`config.mk`:
```
export PLATFORM = asap7
export DESIGN_NAME = absorb_mem_ctrl
export DESIGN_NICKNAME = d
export VERILOG_FILES = /design/src/rtl/absorb_mem_pkg.sv /design/src/rtl/absorb_addr_seq.sv /design/src/rtl/absorb_mem_ctrl.sv
export SDC_FILE = /design/constraint.sdc
export NUM_CORES = 1
export LEC_CHECK = 0
export ABC_CLOCK_PERIOD_IN_PS = 360
export BUFFER_PORTS_ARGS = -buffer_cell BUFx3_ASAP7_75t_R
export CAP_MARGIN = 25
export CELL_PAD_IN_SITES_DETAIL_PLACEMENT = 1
export CELL_PAD_IN_SITES_GLOBAL_PLACEMENT = 2
export CORE_ASPECT_RATIO = 1.1
export CORE_UTILIZATION = 27
export CORNER = BC
export DETAILED_ROUTE_END_ITERATION = 6
export PLACE_DENSITY = 0.84
export SYNTH_ARGS = -nofsm -noshare
export SYNTH_HDL_FRONTEND = slang
export SYNTH_HIERARCHICAL = 1
export SYNTH_MINIMUM_KEEP_SIZE = 0
export SYNTH_SLANG_ARGS = --single-unit
```
`constraint.sdc`:
```
# times in ps, capacitances in fF
create_clock -name clock -period 360 [get_ports clock]
set_input_delay 0 -clock clock [delete_from_list [all_inputs] [get_ports clock]]
set_output_delay 0 -clock clock [all_outputs]
set_load 3 [all_outputs]
```
`src/rtl/absorb_mem_pkg.sv`:
```
//------------------------------------------------------------------------------
// absorb_mem_pkg
//   Shared types and default sizing for the absorption memory controller.
//   Revision: 1.0
//------------------------------------------------------------------------------
`default_nettype none

package absorb_mem_pkg;

    localparam int DEF_ADDR_WIDTH = 16;
    localparam int DEF_WORD_WIDTH = 64;
    localparam int DEPTH          = 2 ** DEF_ADDR_WIDTH;
    localparam int LAST_ADDR      = DEPTH - 1;

    typedef enum logic [2:0] {
        ST_IDLE       = 3'd0,
        ST_CLEAR      = 3'd1,
        ST_RUN        = 3'd2,
        ST_DRAIN      = 3'd3,
        ST_RD_REQ     = 3'd4,
        ST_RD_WAIT    = 3'd5,
        ST_RD_PRESENT = 3'd6
    } state_t;

endpackage

`default_nettype wire

```
`src/rtl/absorb_addr_seq.sv`:
```
//------------------------------------------------------------------------------
// absorb_addr_seq
//   Address walker shared by CLEAR and READOUT; saturates at the last word.
//   Revision: 1.0
//------------------------------------------------------------------------------
`default_nettype none

module absorb_addr_seq #(
    parameter int ADDR_WIDTH = 16
) (
    input  logic                  clock,
    input  logic                  reset,
    input  logic                  clr,
    input  logic                  inc,
    output logic [ADDR_WIDTH-1:0] addr,
    output logic                  last
);

    logic [ADDR_WIDTH-1:0] r_addr;

    always_ff @(posedge clock) begin
        if (reset || clr) begin
            r_addr <= '0;
        end else if (inc && !last) begin
            r_addr <= r_addr + 1'b1;
        end
    end

    assign addr = r_addr;
    assign last = &r_addr;

endmodule

`default_nettype wire

```
`src/rtl/absorb_mem_ctrl.sv`:
```
//------------------------------------------------------------------------------
// absorb_mem_ctrl
//   Run-phase sequencer and port mux for the Absorber's dual-port RAM.
//   Revision: 1.0
//------------------------------------------------------------------------------
`default_nettype none

module absorb_mem_ctrl
    import absorb_mem_pkg::*;
#(
    parameter int ADDR_WIDTH    = DEF_ADDR_WIDTH,
    parameter int WORD_WIDTH    = DEF_WORD_WIDTH,
    parameter int READ_LAT      = 2,
    parameter int DRAIN_CYCLES  = 40,
    parameter int CLEAR_ON_READ = 1
) (
    input  logic                  clock,
    input  logic                  reset,
    input  logic                  cmd_clear,
    input  logic                  cmd_run,
    input  logic                  cmd_stop,
    input  logic                  cmd_readout,
    output logic                  busy,
    output logic                  done,
    output logic                  cmd_err,
    output logic                  inject_en,
    output logic                  pipe_enable,
    input  logic [WORD_WIDTH-1:0] abs_data,
    input  logic [ADDR_WIDTH-1:0] abs_rdaddress,
    input  logic [ADDR_WIDTH-1:0] abs_wraddress,
    input  logic                  abs_wren,
    output logic [WORD_WIDTH-1:0] abs_q,
    output logic [WORD_WIDTH-1:0] mem_data,
    output logic [ADDR_WIDTH-1:0] mem_rdaddress,
    output logic [ADDR_WIDTH-1:0] mem_wraddress,
    output logic                  mem_wren,
    input  logic [WORD_WIDTH-1:0] mem_q,
    output logic [WORD_WIDTH-1:0] rd_data,
    output logic [ADDR_WIDTH-1:0] rd_addr,
    output logic                  rd_valid,
    input  logic                  rd_ready
);

    // One counter serves both the drain hold and the read-latency wait.
    localparam int c_CNT_MAX = (DRAIN_CYCLES > READ_LAT) ? DRAIN_CYCLES : READ_LAT;
    localparam int c_CNT_W   = $clog2(c_CNT_MAX + 1);
    localparam logic [c_CNT_W-1:0] c_DRAIN_END = c_CNT_W'(DRAIN_CYCLES - 1);
    localparam logic [c_CNT_W-1:0] c_LAT_END   = c_CNT_W'(READ_LAT - 1);

    state_t                r_state;
    logic [c_CNT_W-1:0]    r_cnt;
    logic                  r_busy, r_done, r_cmd_err, r_inject_en, r_pipe_enable, r_rd_valid;
    logic [WORD_WIDTH-1:0] r_rd_data;
    logic [ADDR_WIDTH-1:0] r_rd_addr;

    logic [ADDR_WIDTH-1:0] w_addr;
    logic                  w_last, w_addr_clr, w_addr_inc, w_hs, w_pass, w_any_start, w_cmd_drop;

    assign w_pass      = (r_state == ST_RUN) || (r_state == ST_DRAIN);
    assign w_hs        = (r_state == ST_RD_PRESENT) && r_rd_valid && rd_ready;
    assign w_any_start = cmd_clear | cmd_run | cmd_readout;
    assign w_cmd_drop  = (r_state == ST_IDLE) ? cmd_stop :
                         (r_state == ST_RUN)  ? w_any_start : (w_any_start | cmd_stop);
    assign w_addr_clr  = (r_state == ST_IDLE) && (cmd_clear || cmd_readout);
    assign w_addr_inc  = (r_state == ST_CLEAR) || w_hs;

    absorb_addr_seq #(
        .ADDR_WIDTH (ADDR_WIDTH)
    ) u_addr_seq (
        .clock (clock),
        .reset (reset),
        .clr   (w_addr_clr),
        .inc   (w_addr_inc),
        .addr  (w_addr),
        .last  (w_last)
    );

    always_comb begin
        mem_data      = '0;
        mem_wraddress = w_addr;
        mem_rdaddress = w_addr;
        mem_wren      = 1'b0;
        if (w_pass) begin
            mem_data      = abs_data;
            mem_wraddress = abs_wraddress;
            mem_rdaddress = abs_rdaddress;
            mem_wren      = abs_wren;
        end else if (r_state == ST_CLEAR) begin
            mem_wren = 1'b1;
        end else if (w_hs) begin
            mem_wren = (CLEAR_ON_READ != 0);
        end
    end

    always_ff @(posedge clock) begin
        if (reset) begin
            r_state       <= ST_IDLE;
            r_cnt         <= '0;
            r_busy        <= 1'b0;
            r_done        <= 1'b0;
            r_cmd_err     <= 1'b0;
            r_inject_en   <= 1'b0;
            r_pipe_enable <= 1'b0;
            r_rd_valid    <= 1'b0;
            r_rd_data     <= '0;
            r_rd_addr     <= '0;
        end else begin
            r_done    <= 1'b0;
            r_cmd_err <= w_cmd_drop;
            case (r_state)
                ST_IDLE: begin
                    if (cmd_clear) begin
                        r_state <= ST_CLEAR;
                        r_busy  <= 1'b1;
                    end else if (cmd_readout) begin
                        r_state <= ST_RD_REQ;
                        r_busy  <= 1'b1;
                    end else if (cmd_run) begin
                        r_state       <= ST_RUN;
                        r_busy        <= 1'b1;
                        r_inject_en   <= 1'b1;
                        r_pipe_enable <= 1'b1;
                    end
                end
                ST_CLEAR: begin
                    if (w_last) begin
                        r_state <= ST_IDLE;
                        r_busy  <= 1'b0;
                        r_done  <= 1'b1;
                    end
                end
                ST_RUN: begin
                    if (cmd_stop) begin
                        r_state     <= ST_DRAIN;
                        r_inject_en <= 1'b0;
                        r_cnt       <= '0;
                    end
                end
                ST_DRAIN: begin
                    if (r_cnt == c_DRAIN_END) begin
                        r_state       <= ST_IDLE;
                        r_busy        <= 1'b0;
                        r_done        <= 1'b1;
                        r_pipe_enable <= 1'b0;
                    end else begin
                        r_cnt <= r_cnt + 1'b1;
                    end
                end
                ST_RD_REQ: begin
                    r_state <= ST_RD_WAIT;
                    r_cnt   <= '0;
                end
                ST_RD_WAIT: begin
                    if (r_cnt == c_LAT_END) begin
                        r_state    <= ST_RD_PRESENT;
                        r_rd_data  <= mem_q;
                        r_rd_addr  <= w_addr;
                        r_rd_valid <= 1'b1;
                    end else begin
                        r_cnt <= r_cnt + 1'b1;
                    end
                end
                ST_RD_PRESENT: begin
                    if (w_hs) begin
                        r_rd_valid <= 1'b0;
                        if (w_last) begin
                            r_state <= ST_IDLE;
                            r_busy  <= 1'b0;
                            r_done  <= 1'b1;
                        end else begin
                            r_state <= ST_RD_REQ;
                        end
                    end
                end
                default: begin
                    r_state       <= ST_IDLE;
                    r_busy        <= 1'b0;
                    r_inject_en   <= 1'b0;
                    r_pipe_enable <= 1'b0;
                    r_rd_valid    <= 1'b0;
                end
            endcase
        end
    end

    assign busy        = r_busy;
    assign done        = r_done;
    assign cmd_err     = r_cmd_err;
    assign inject_en   = r_inject_en;
    assign pipe_enable = r_pipe_enable;
    assign rd_valid    = r_rd_valid;
    assign rd_data     = r_rd_data;
    assign rd_addr     = r_rd_addr;
    assign abs_q       = mem_q;

endmodule

`default_nettype wire

```
=== After elaboration in Yosys (flattened, before gate mapping) ===
Cells that the tools add are included.

* Div/mod/pow operators: 0
* $mul: 0
* $add $sub $neg: 2
* Order comparisons: 0
* Eq/ne operators: 19
* Reduce and logical (&&, ||, !) cells: 23
* Mux-type cells: 41
* Shift operators: 0
* Bitwise logic cells: 7

{| class="wikitable"
|+ Operator list
! cell !! count
|-
| 64-bit two-way mux || 1
|-
| 16-bit two-way mux || 2
|-
| 3-bit two-way mux || 9
|-
| 6-bit case mux with 4 select lines || 1
|-
| 3-bit case mux with 7 select lines || 1
|-
| 1-bit two-way mux || 19
|-
| 6-bit two-way mux || 3
|-
| 16-bit by 1-bit adder with 16-bit output (second input constant) || 1
|-
| 2-bit inequality test (second input constant) || 8
|-
| 16-bit AND reduction || 1
|-
| 5-bit OR reduction || 3
|-
| 1-bit case mux with 3 select lines || 4
|-
| 5-bit AND reduction || 2
|-
| 3-bit == test (second input constant) || 3
|-
| 4-bit AND reduction || 2
|-
| 6-bit by 1-bit adder with 6-bit output (second input constant) || 1
|-
| 3-bit by 2-bit == test with 1-bit output (second input constant) || 2
|-
| 6-bit by 1-bit == test with 1-bit output (second input constant) || 1
|-
| 6-bit == test (second input constant) || 1
|-
| 6-bit AND reduction || 1
|-
| 1-bit case mux with 5 select lines || 1
|-
| 1-bit logical AND || 4
|-
| 1-bit logical OR || 4
|-
| 2-bit by 1-bit inequality test with 1-bit output (second input constant) || 2
|-
| 10 further kinds || 15
|}

* ROM bits: 0
* Bits in latches: 0
* Word-level logic and storage cells: 103
* Memories kept: 0
* Bits in writable memories: 0
* Register bits: 111

=== Longest topological paths before layout ===
Gate-level depths: netlist (run 1).

* Depth after elaboration: 6
* Gate-level depth with buffers: 10
* Depth with buffers taken out: 9

=== Cells and area by module ===
Netlist (run 1), hierarchy kept.

{| class="wikitable"
|+ Modules (own cells, without submodules)
! module !! area an instance (um^2) !! cells an instance !! sequential area each (um^2) !! times used
|-
| absorb_mem_ctrl || 77.886 || 699 || 27.702 || 1
|-
| absorb_addr_seq || 11.693 || 92 || 4.666 || 1
|}

=== Worst setup path after synthesis (run 1) ===
No wires, ideal clock.

* Path type: flip-flop to flip-flop
* Start point: register r_state[1]
* End point: register u_addr_seq.r_addr[14] (netlist: u_addr_seq/addr[14])
* Clock period less this slack: 252.0 ps
* Arrival time: 237.0 ps
* Path slack: 108.0 ps
* Library setup time: 15.0 ps
* Path buffers: 1
* Stages on the path, launching flop included: 10
* Cell sequence: DFFHQNx1 > INVx1 > BUFx2 > OR3x1 > NAND2x1 > INVx1 > OR5x1 > AOI211x1 > XNOR2x2 > AND2x2

* Longest elaborated chain between the ends: 5

{| class="wikitable"
|+ Ends and longest elaborated chain
! element !! line !! RTL
|-
| start: declaration || absorb_mem_ctrl.sv:50 || <nowiki>state_t r_state;</nowiki>
|-
| start signal: assignment || absorb_mem_ctrl.sv:97 || <nowiki>r_state <= ST_IDLE;</nowiki>
|-
| start signal: assignment || absorb_mem_ctrl.sv:113 || <nowiki>r_state <= ST_CLEAR;</nowiki>
|-
| start signal: assignment || absorb_mem_ctrl.sv:116 || <nowiki>r_state <= ST_RD_REQ;</nowiki>
|-
| 3-bit == test || absorb_mem_ctrl.sv:60 || <nowiki>assign w_hs = (r_state == ST_RD_PRESENT) && r_rd_valid && rd_ready;</nowiki>
|-
| 1-bit logical AND (2 in series) || absorb_mem_ctrl.sv:60 ||
|-
| 1-bit logical OR (*) || absorb_mem_ctrl.sv:65 || <nowiki>assign w_addr_inc = (r_state == ST_CLEAR) || w_hs;</nowiki>
|-
| net w_addr_inc || absorb_mem_ctrl.sv:57 || <nowiki>logic w_last, w_addr_clr, w_addr_inc, w_hs, w_pass, w_any_start, w_cmd_drop;</nowiki>
|-
| 1-bit logical AND (*) || absorb_addr_seq.sv:24 || <nowiki>end else if (inc && !last) begin</nowiki>
|-
| end signal: assignment || absorb_addr_seq.sv:25 || <nowiki>r_addr <= r_addr + 1'b1;</nowiki>
|-
| end: declaration || absorb_addr_seq.sv:19 || <nowiki>logic [ADDR_WIDTH-1:0] r_addr;</nowiki>
|}

Mark *: on every way through the listed nets, which the timed path passes. The rest lies on a longest branch.
A chain may end at the register's enable or synchronous reset.

=== Worst setup path in the final report (run 1) ===
* Start point: register r_state[1]
* End point: output port mem_wraddress[5]

* Longest elaborated chain between the ends: 3

{| class="wikitable"
|+ Ends and longest elaborated chain
! element !! line !! RTL
|-
| 3-bit by 2-bit == test with 1-bit output || absorb_mem_ctrl.sv:59 || <nowiki>assign w_pass = (r_state == ST_RUN) || (r_state == ST_DRAIN);</nowiki>
|-
| 1-bit logical OR (*) || absorb_mem_ctrl.sv:59 ||
|-
| 16-bit two-way mux (*) || absorb_mem_ctrl.sv:83 || <nowiki>if (w_pass) begin</nowiki>
|-
| end: declaration || absorb_mem_ctrl.sv:35 || <nowiki>output logic [ADDR_WIDTH-1:0] mem_wraddress,</nowiki>
|}

Mark *: on every way between the ends. The rest lies on a longest branch, timed or not.

==> metrics.cfg, run 1 <==
[run_status]
outcome = complete, no violations

[floorplan]
num_rows = 70
num_io_pins = 415
core_um2 = 328
die-area_um2 = 409
initial_core_util_pct = 27.3
chipWidth_um = 19.4
die_h_um = 21.1

[clock_tree]
cts_tree = built
h-tree-depth = 3
postCtsSetupBuffers = 0
numCtsBuffers = 9
clock_sinks = 111
cts_buffer_depth = 2
clkSlewWorstSetupHoldPaths_ps = 24
clk_latency_ps = 52
clockRootBuffer = BUFx4

[route]
drc_errors = 0
drt-vias-per-instance = 6.42
drtPass1Iterations = 4
ant_nets = 0
via_count = 9334
wl_um = 3220
drt_iter0_markers = 167
wl_per_cell_um = 2.22

[critical_path]
critical_path_arrival_ps = 323
critical_path.max_fanout = 76
cp_cell_sequence = INVx1, BUFx6f, NAND2x1, AND2x2, AO21x1, BUFx3
max_stage_delay_ps = 71
slowest_stage = DFFHQNx1
crit_required_ps = 360
end_kind = output pin
critPathLaunchType = flop
crit_type = flop to output pin
worstRegToRegCells = 6

[synth]
syn_nets = 959
synthXorXnorAreaFrac_pct = 1.07
syn_area_um2 = 89.6
avgSynthCellArea_um2 = 0.113
syn-instance-count = 791
ys_warn_count = 33
synth-compound-area-share_pct = 29.1
yosysUniqueCellTypes = 27
synth_comb_area_leader = compound AO/OA/AOI/OAI gates
synth-adder-area-share_pct = 0
ys_seq_elements = 111
synth-simple-area-share_pct = 17.4
ys_seq_area_share_pct = 36.1

[placed_design]
gp_congestion = 0.582
place_hpwl_um = 2230
portBuffers = 414

[pwr]
peakVddDrop_mv = 3.62
powerDensity_mw_per_mm2 = 10800
p_leak_nw = 104
power_w = 0.00150

[timing]
slew_headroom_pct = 18.5
setup_viol = 0
tns_ps = 0
rsz0062_at_grt = false
report.final.hold_viol_count = 0
tightest_slew_ps = 261
slew_viol_final = 0
fmax_ghz = 3.10
fin_skew_ps = 3.87
timing.final.crit_share_pct = 89.7
period_needed_ps = 323

[global_routing]
grt_pass1_wl_um = 4900
grt_max_degree = 97
grt_pass1_vias = 9303
gr-total-overflow = 0
grtUsageTotal_pct = 9.25

[flow_run]
drv_cap = 0

[cells_and_area]
area_growth_pct = 55.7
nNetsFinal = 1476
antennaDiodeCount = 0
drive_gt1_share_pct = 60.3

[worst_hold_path]
hold_path_class = primary input to flop
hold_depth = 5

==> placed cells by master, fill, tap and decap left out, drive strengths merged <==
master and count:
AO32 5, DFFHQN 111, AOI211 4, NOR2 6, AND2 26, XNOR2 6
OR4 10, BUF 645, AOI221 2, OR5 5, NOR3 1, CKINVDC 1
OAI21 4, AND4 3, AND3 78, OA211 89, OR3 20, AO21 132
AOI22 2, INV 124, NAND2 14, OA21 8, AO221 3, AOI21 4
OR2 10
==> kinds of logic after synthesis <==
kind of cell	after synthesis
xor gates and xnor gates	6
AOI/OAI and AO/OA	253
DFF	111
and+or+nand+nor	173
buffers and inverters	248
==> final timing paths <==
kind,startpoint,to,slack [ps]
min,mem_q[28],rd_data[28],3
max,r_state[1],mem_wraddress[5],37
max reg2reg,r_state[0],rd_data[0],48
min reg2reg,u_addr_seq/addr[15],u_addr_seq/addr[15],40
==> layout make-up <==
type | instances | area, µm²
inverter | 123 | 5.39
tap | 140 | 4.08
clock buffer | 14 | 1.97
timing repair buffer | 631 | 52.5
sequential | 111 | 32.4
multi-input combinational | 432 | 42.7
fill | 2279 | 188
clock inverter | 2 | 0.394
==> critical path, delay by kind of cell, from the launching register on <==
kind,cells,cell delay (ps)
buffers and inverters,3,60
flip-flops,1,71
AND/OR/NAND/NOR,2,94
AO/OA/AOI/OAI,1,14
==> state kept, by name (all words and copies together) (netlist names), 3 cells and up <==
| register | cells |
|---|---|
| u_addr_seq/addr | 16 |
| r_state | 3 |
| rd_data | 64 |
| r_cnt | 6 |
| rd_addr | 16 |
==> repair_timing <==
item,in CTS,in global routing
hold buffers,210,0
resized for setup,0,0
endpoints found under the hold margin,82,0
==> through the flow <==
step,hold WS (ps),setup slack [ps],util (%),instance area (µm²),std cells
5_1_grt,0.0540,26.8,42.6,139,1453
2_1_floorplan,-5.27,108,-,89.6,791
4_1_cts,0.0427,44.6,42.5,139,1452
3_3_place_gp,14.7,88.4,37.1,121,1226
3_5_place_dp,14.8,86.9,37.1,121,1226
6_report,2.60,36.9,42.6,139,1453
==> power by group <==
part / switching (W) / internal [W] / total (W)
Sequential: 0.0000256 / 0.000486 / 0.000511
Clock: 0.000162 / 0.000146 / 0.000307
Combinational: 0.000356 / 0.000325 / 0.000681
==> metal layers <==
metal | track usage (%) | part of all wire (%) | vias up | wire, µm
M7 | 0 | 0 | - | 0
M6 | 0 | 0 | 0 | 0
M5 | 2.86 | 4.7 | 0 | 150
M4 | 4.84 | 14 | 197 | 436
M3 | 18.6 | 47 | 639 | 1500
M2 | 19.0 | 35 | 4828 | 1130
M1 | - | - | 3670 | -
==> synthesized netlist by cell type, drive strengths merged <==
cell | number | area [µm²]
NOR3 | 1 | 0.160
AO21 | 132 | 11.5
AND3 | 78 | 6.82
OR5 | 5 | 0.583
NOR2 | 6 | 0.525
AOI211 | 4 | 0.700
XNOR2 | 6 | 0.962
INV | 123 | 5.38
NAND2 | 14 | 1.22
AO32 | 5 | 0.583
AOI221 | 2 | 0.408
OR2 | 10 | 0.875
OAI21 | 4 | 0.467
AOI22 | 2 | 0.292
OR3 | 20 | 1.75
AND2 | 26 | 2.27
OA21 | 8 | 0.816
AOI21 | 4 | 0.467
AND4 | 3 | 0.306
OR4 | 10 | 1.04
DFFHQN | 111 | 32.4
AO221 | 3 | 0.437
OA211 | 89 | 10.4
BUF | 125 | 9.21
Note: power is estimated with default switching activity, not from simulation.
==> run 2: changes to the inputs <==
ABC_CLOCK_PERIOD_IN_PS = 410   (was 360)
clock period = 410 ps   (was 360 ps; I/O delays follow)
==> run 2 against run 1 <==
Net effect:
- setup slack gained 18 ps
- first-iteration DRC count grew 28%
- power shrank 12%
- worst hold slack gained 0.78 ps
- largest cell class unchanged
- sequential cell count is the same
- register-to-register slack gained 49 ps
- global-route usage grew 0.098 points
- critical endpoint is now mem_wraddress[13]
- combinational power shrank 10%
- sequential power shrank 13%
- non-clock buffer count grew 5
- critical path type unchanged
- utilization is essentially flat
- via count grew 0.82%
==> metrics.cfg, run 2 (synthesis gave the netlist of run 1 again) <==
[route]
drtPass1Iterations = 3  ; -1
via_count = 9411  ; +0.82%
drt-vias-per-instance = 6.45  ; +0.48%
wl_per_cell_um = 2.25  ; +1.6%
wl_m2_um = 1170  ; +2.8%
route.m3.wl_um = 1520  ; +0.86%
ant_nets = 0  ; unchanged
wl_um = 3290  ; +2.0%
drc_errors = 0  ; unchanged
dr_wl_m4_um = 460  ; +5.5%
drt_iter0_markers = 213  ; +28%
routed.top_layer = M5

[floorplan]
chipWidth_um = 19.4  ; unchanged
initial_core_util_pct = 27.3  ; unchanged
die-area_um2 = 409  ; unchanged
num_io_pins = 415  ; unchanged
num_rows = 70  ; unchanged
core_um2 = 328  ; unchanged
die_h_um = 21.1  ; unchanged

[critical_path]
rr_endpoint = rd_data[0]
crit_type = flop to output pin
worstRegToRegCells = 6  ; unchanged
critPathBufInv = 3  ; unchanged
cpMostUsedCell = BUFx3
critPathLaunch = r_state[1]
r2r-start = r_state[0]
critPathLaunchType = flop
setup.worst_path.end = mem_wraddress[13]
crit_family = simple AND/OR/NAND/NOR gates
end_kind = output pin
critical_path_arrival_ps = 355  ; +32 ps
crit_required_ps = 410  ; +50 ps
path_depth = 6  ; unchanged
max_stage_delay_ps = 80  ; +8 ps
rrSetupSlack_ps = 97  ; +49 ps
slowest_stage = NAND2x1
cp_cell_sequence = INVx1, BUFx3, NAND2x1, AND2x2, AO21x1, BUFx3
critical_path.max_fanout = 76  ; unchanged

[cells_and_area]
antennaDiodeCount = 0  ; unchanged
largest_reg_flops = 64  ; unchanged
area_growth_pct = 55.8  ; about the same
final_common_cell = BUFx3
post-route-util_pct = 42.6  ; about the same
final_area_um2 = 140  ; about the same
drive_gt1_share_pct = 60.5  ; +0.15 points
final_cell_mix = BUFx3 (419), BUFx2 (217), AO21x1 (132)
nNetsFinal = 1481  ; +0.34%

[pwr]
pwr-share-clk_pct = 19.6  ; -0.9 points
power.switching_w = 0.000482  ; -11%
seqPwrFrac_pct = 33.8  ; -0.3 points
p_comb_share_pct = 46.6  ; +1.2 points
p_leak_nw = 104  ; +0.17%
peakVddDrop_mv = 2.79  ; -23%
powerDensity_mw_per_mm2 = 9410  ; -13%
swShare_pct = 36.7  ; +0.49 points
internal-power_w = 0.000832  ; -13%

[clock_tree]
postCtsSetupBuffers = 0  ; unchanged
clk_latency_ps = 52  ; about the same
h-tree-depth = 3  ; unchanged
clock_sinks = 111  ; unchanged
clkSlewWorstSetupHoldPaths_ps = 24  ; about the same
cts_tree = built
numCtsBuffers = 9  ; unchanged
cts_resized = 0  ; unchanged
clockRootBuffer = BUFx4
cts_buffer_depth = 2  ; unchanged
hold_buffers = 210  ; unchanged

[global_routing]
grt_pass1_wl_um = 4950  ; +0.98%
grtUsageTotal_pct = 9.35  ; +0.098 points
grt_max_degree = 97  ; unchanged
gr-total-overflow = 0  ; unchanged
grt_pass1_vias = 9260  ; -0.46%

[placed_design]
preCtsSetupSlack_ps = 128  ; +41.3 ps
place_hpwl_um = 2230  ; about the same
portBuffers = 414  ; unchanged
gp_congestion = 0.580  ; -0.31%
place_area_um2 = 122  ; about the same

[timing]
setup_ws_ps = 54.7  ; +17.8 ps
tns_ps = 0  ; unchanged
period_needed_ps = 355
report.final.hold_viol_count = 0  ; unchanged
setup_viol = 0  ; unchanged
fin_skew_ps = 5.22  ; +1.35 ps
hold_ws_ps = 3.38  ; +0.783 ps
fmax_ghz = 2.81
timing.final.crit_share_pct = 86.7
rsz0062_at_grt = false
tightest_slew_ps = 303  ; +41.7 ps
slew_headroom_pct = 5.43  ; -13 points
slew_viol_final = 0  ; unchanged

[flow_run]
drv_cap = 0  ; unchanged

[worst_hold_path]
hold_path_class = primary input to flop
hold_depth = 5  ; unchanged

[run_status]
outcome = complete, no violations

==> run 2: how the worst min path moves through the flow <==
stage | endpoint | from | slack [ps]
3_3_place_gp | done | reset | 15
3_5_place_dp | done | reset | 15
2_1_floorplan | done | reset | -5
5_1_grt | rd_data[15] | mem_q[15] | 0.07
6_report | rd_data[13] | mem_q[13] | 3
4_1_cts | rd_data[12] | mem_q[12] | 0.7
==> run 2: routing by layer <==
layer / vias to the layer above / track usage, %
M1: 3680 / -
M2: 4853 / 19.1
M3: 679 / 18.5
M4: 199 / 5.43
M5: 0 / 2.72
M6: 0 / 0
M7: - / 0
==> run 2: power groups by stage <==
stage	registers, W	logic, W	clock network (W)
after floorplan	0.000448	0.000403	0
after global placement	0.000461	0.000570	0
after detailed placement	0.000461	0.000574	0
after CTS	0.000444	0.000610	0.000263
after global routing	0.000445	0.000635	0.000273
final	0.000444	0.000612	0.000258
==> run 2: metrics by stage <==
stage / power [W] / instances
after global routing: 0.00135 / 1458
after CTS: 0.00132 / 1452
after detailed placement: 0.00103 / 1226
final: 0.00131 / 1458
after floorplan: 0.000851 / 791
after global placement: 0.00103 / 1225
==> run 2: cell type report <==
type,instances,area (µm²)
Clock buffer,13,1.74
Clock inverter,3,0.262
Fill cell,2291,188
Inverter,123,5.39
Multi-Input combinational cell,432,42.7
Sequential cell,111,32.4
Tap cell,140,4.08
Timing Repair Buffer,636,53.0
==> run 2: worst min-delay path, stage by stage <==
cell	delay (ps)
BUFx2	11
BUFx3	12
BUFx2	12
OA211x2	21
BUFx2	13
==> run 3: changes to the inputs <==
CAP_MARGIN = 10   (was 25)
CELL_PAD_IN_SITES_DETAIL_PLACEMENT = unset   (was 1)
CELL_PAD_IN_SITES_GLOBAL_PLACEMENT = unset   (was 2)
CORE_UTILIZATION = 29   (was 27)
PLACE_DENSITY = unset   (was 0.84)
==> run 3 against run 2 <==
Net effect:
- sequential power is essentially flat
- sequential cell count is the same
- die area shrank 6.2%
- setup slack gained 13 ps
- cell count shrank 0.34%
- register-to-register slack gained 11 ps
- routed wire length shrank 11%
- clock power shrank 11%
==> metrics.cfg, run 3 (synthesis gave the netlist of run 1 again) <==
[global_routing]
grt_pass1_wl_um = 4380  ; -11%
gr-total-overflow = 0  ; unchanged
grt_pass1_vias = 8997  ; -2.8%
grt_max_degree = 97  ; unchanged
grtUsageTotal_pct = 8.75  ; -0.60 points

[pwr]
seqPwrFrac_pct = 34.9  ; +1.1 points
power_w = 0.00127  ; -3.1%
p_comb_share_pct = 47.1  ; +0.5 points
power.switching_w = 0.000473  ; -1.9%
internal-power_w = 0.000800  ; -3.9%
p_leak_nw = 103  ; -0.98%
powerDensity_mw_per_mm2 = 9160  ; -2.7%
peakVddDrop_mv = 3.31  ; +19%
pwr-share-clk_pct = 18.0  ; -1.6 points
swShare_pct = 37.2  ; +0.47 points

[route]
via_count = 9225  ; -2.0%
drt-vias-per-instance = 6.35  ; -1.6%
drtPass1Iterations = 4  ; +1
ant_nets = 0  ; unchanged
drc_errors = 0  ; unchanged
wl_per_cell_um = 2.00  ; -11%
wl_um = 2910  ; -11%
drt_iter0_markers = 228  ; +7.0%

[critical_path]
critical_path_arrival_ps = 342  ; -13 ps
critical_path.max_fanout = 76  ; unchanged
crit_required_ps = 410  ; about the same
end_kind = output pin
critPathLaunchType = flop
crit_type = flop to output pin

[cells_and_area]
fillerInstances = 1563  ; -32%
antennaDiodeCount = 0  ; unchanged
stdcell_count = 1453  ; -0.34%
final_common_cell = BUFx3
area_growth_pct = 55.1
largest_reg_flops = 64  ; unchanged
drive_gt1_share_pct = 60.5  ; about the same
nNetsFinal = 1482  ; +0.068%
final_cell_mix = BUFx3 (418), BUFx2 (220), AO21x1 (132)

[floorplan]
initial_core_util_pct = 29.7  ; +2.3 points
die-area_um2 = 383  ; -6.2%
num_rows = 67  ; -4.3%
core_um2 = 302  ; -7.9%
chipWidth_um = 18.8  ; -3.1%
die_h_um = 20.4  ; -3.2%
num_io_pins = 415  ; unchanged

[clock_tree]
cts_buffer_depth = 2  ; unchanged
hold_buffers = 210  ; unchanged
clkSlewWorstSetupHoldPaths_ps = 25  ; about the same
clockRootBuffer = BUFx4
postCtsSetupBuffers = 0  ; unchanged
clock_sinks = 111  ; unchanged
cts_tree = built
clk_latency_ps = 51  ; about the same
cts_resized = 0  ; unchanged
h-tree-depth = 3  ; unchanged
numCtsBuffers = 9  ; unchanged

[timing]
tns_ps = 0  ; unchanged
fin_skew_ps = 4.13  ; -1.09 ps
fmax_ghz = 2.92  ; +3.9%
timing.final.crit_share_pct = 83.4  ; -3.2 points
slew_viol_final = 0  ; unchanged
period_needed_ps = 342  ; -13.3 ps
report.final.hold_viol_count = 0  ; unchanged
tightest_slew_ps = 265  ; -37.5 ps
slew_headroom_pct = 17.1  ; +12 points
rsz0062_at_grt = false
setup_viol = 0  ; unchanged

[placed_design]
place_inst = 1219  ; -0.57%
place_hpwl_um = 2060  ; -7.6%
gp_congestion = 0.582  ; +0.45%
portBuffers = 414  ; unchanged

[worst_hold_path]
hold_path_class = primary input to flop

[run_status]
outcome = complete, no violations

[flow_run]
drv_cap = 0  ; unchanged

[run 3: cell count changes in the layout (fill, tap and decap cells not counted)]
cell          change
BUFx4f            +1
BUFx6f            +1
BUFx24            -1
BUFx2             +3
INVx6             -1
INVx3             -1
BUFx16f           -2
BUFx3             -1
CKINVDCx5p33      +1
INVx5             +1
[run 3: critical path: stages, from the launching register on]
cell and delay [ps]:
DFFHQNx1 68, INVx1 19, BUFx3 59, NAND2x1 56
AND2x2 31, AO21x1 18, BUFx3 16
[run 3: power groups by stage]
stage / Sequential, W / Clock (W) / Combinational (W)
finish: 0.000444 / 0.000229 / 0.000600
global route: 0.000445 / 0.000247 / 0.000624
CTS: 0.000444 / 0.000234 / 0.000600
detailed placement: 0.000461 / 0 / 0.000566
global placement: 0.000461 / 0 / 0.000566
floorplan: 0.000448 / 0 / 0.000403
[run 3: path summary, 6_finish.rpt]
path              depth (start not counted)                   to                 from  slack (ps)
hold / removal                            5          rd_data[57]            mem_q[57]           2
hold reg to reg                           1  u_addr_seq/addr[15]  u_addr_seq/addr[15]          39
setup / recovery                          6     mem_rdaddress[5]           r_state[1]          68
setup reg to reg                          6           rd_data[4]           r_state[0]         108
[run 3: final cells by class]
cell class	count	area (µm²)	area share (%)
multi-input combinational	432	42.7	30.8
sequential	111	32.4	23.3
clock buffer	13	1.41	1.02
tap	134	3.91	2.81
timing repair buffer	637	52.6	37.9
inverter	123	5.39	3.88
clock inverter	3	0.496	0.357
[run 3: stage by stage]
step | setup slack [ps] | hold slack (ps) | area [µm²] | util, %
detailed placement | 131 | 14.2 | 121 | 40.1
CTS | 75.9 | 0.632 | 138 | 45.8
finish | 68.0 | 2.33 | 139 | 46.0
floorplan | 158 | -5.27 | 89.6 | -
global route | 50.9 | 0.355 | 139 | 46.0
global placement | 131 | 14.2 | 121 | 40.1
[run 3: metal layers]
| layer | global-route usage, % | up-vias | wire length [µm] |
|---|---|---|---|
| M1 | - | 3682 | - |
| M2 | 18.2 | 4684 | 1010 |
| M3 | 17.3 | 650 | 1320 |
| M4 | 4.42 | 207 | 415 |
| M5 | 2.88 | 2 | 162 |
| M6 | 0 | 0 | 0 |
| M7 | 0 | - | 0 |
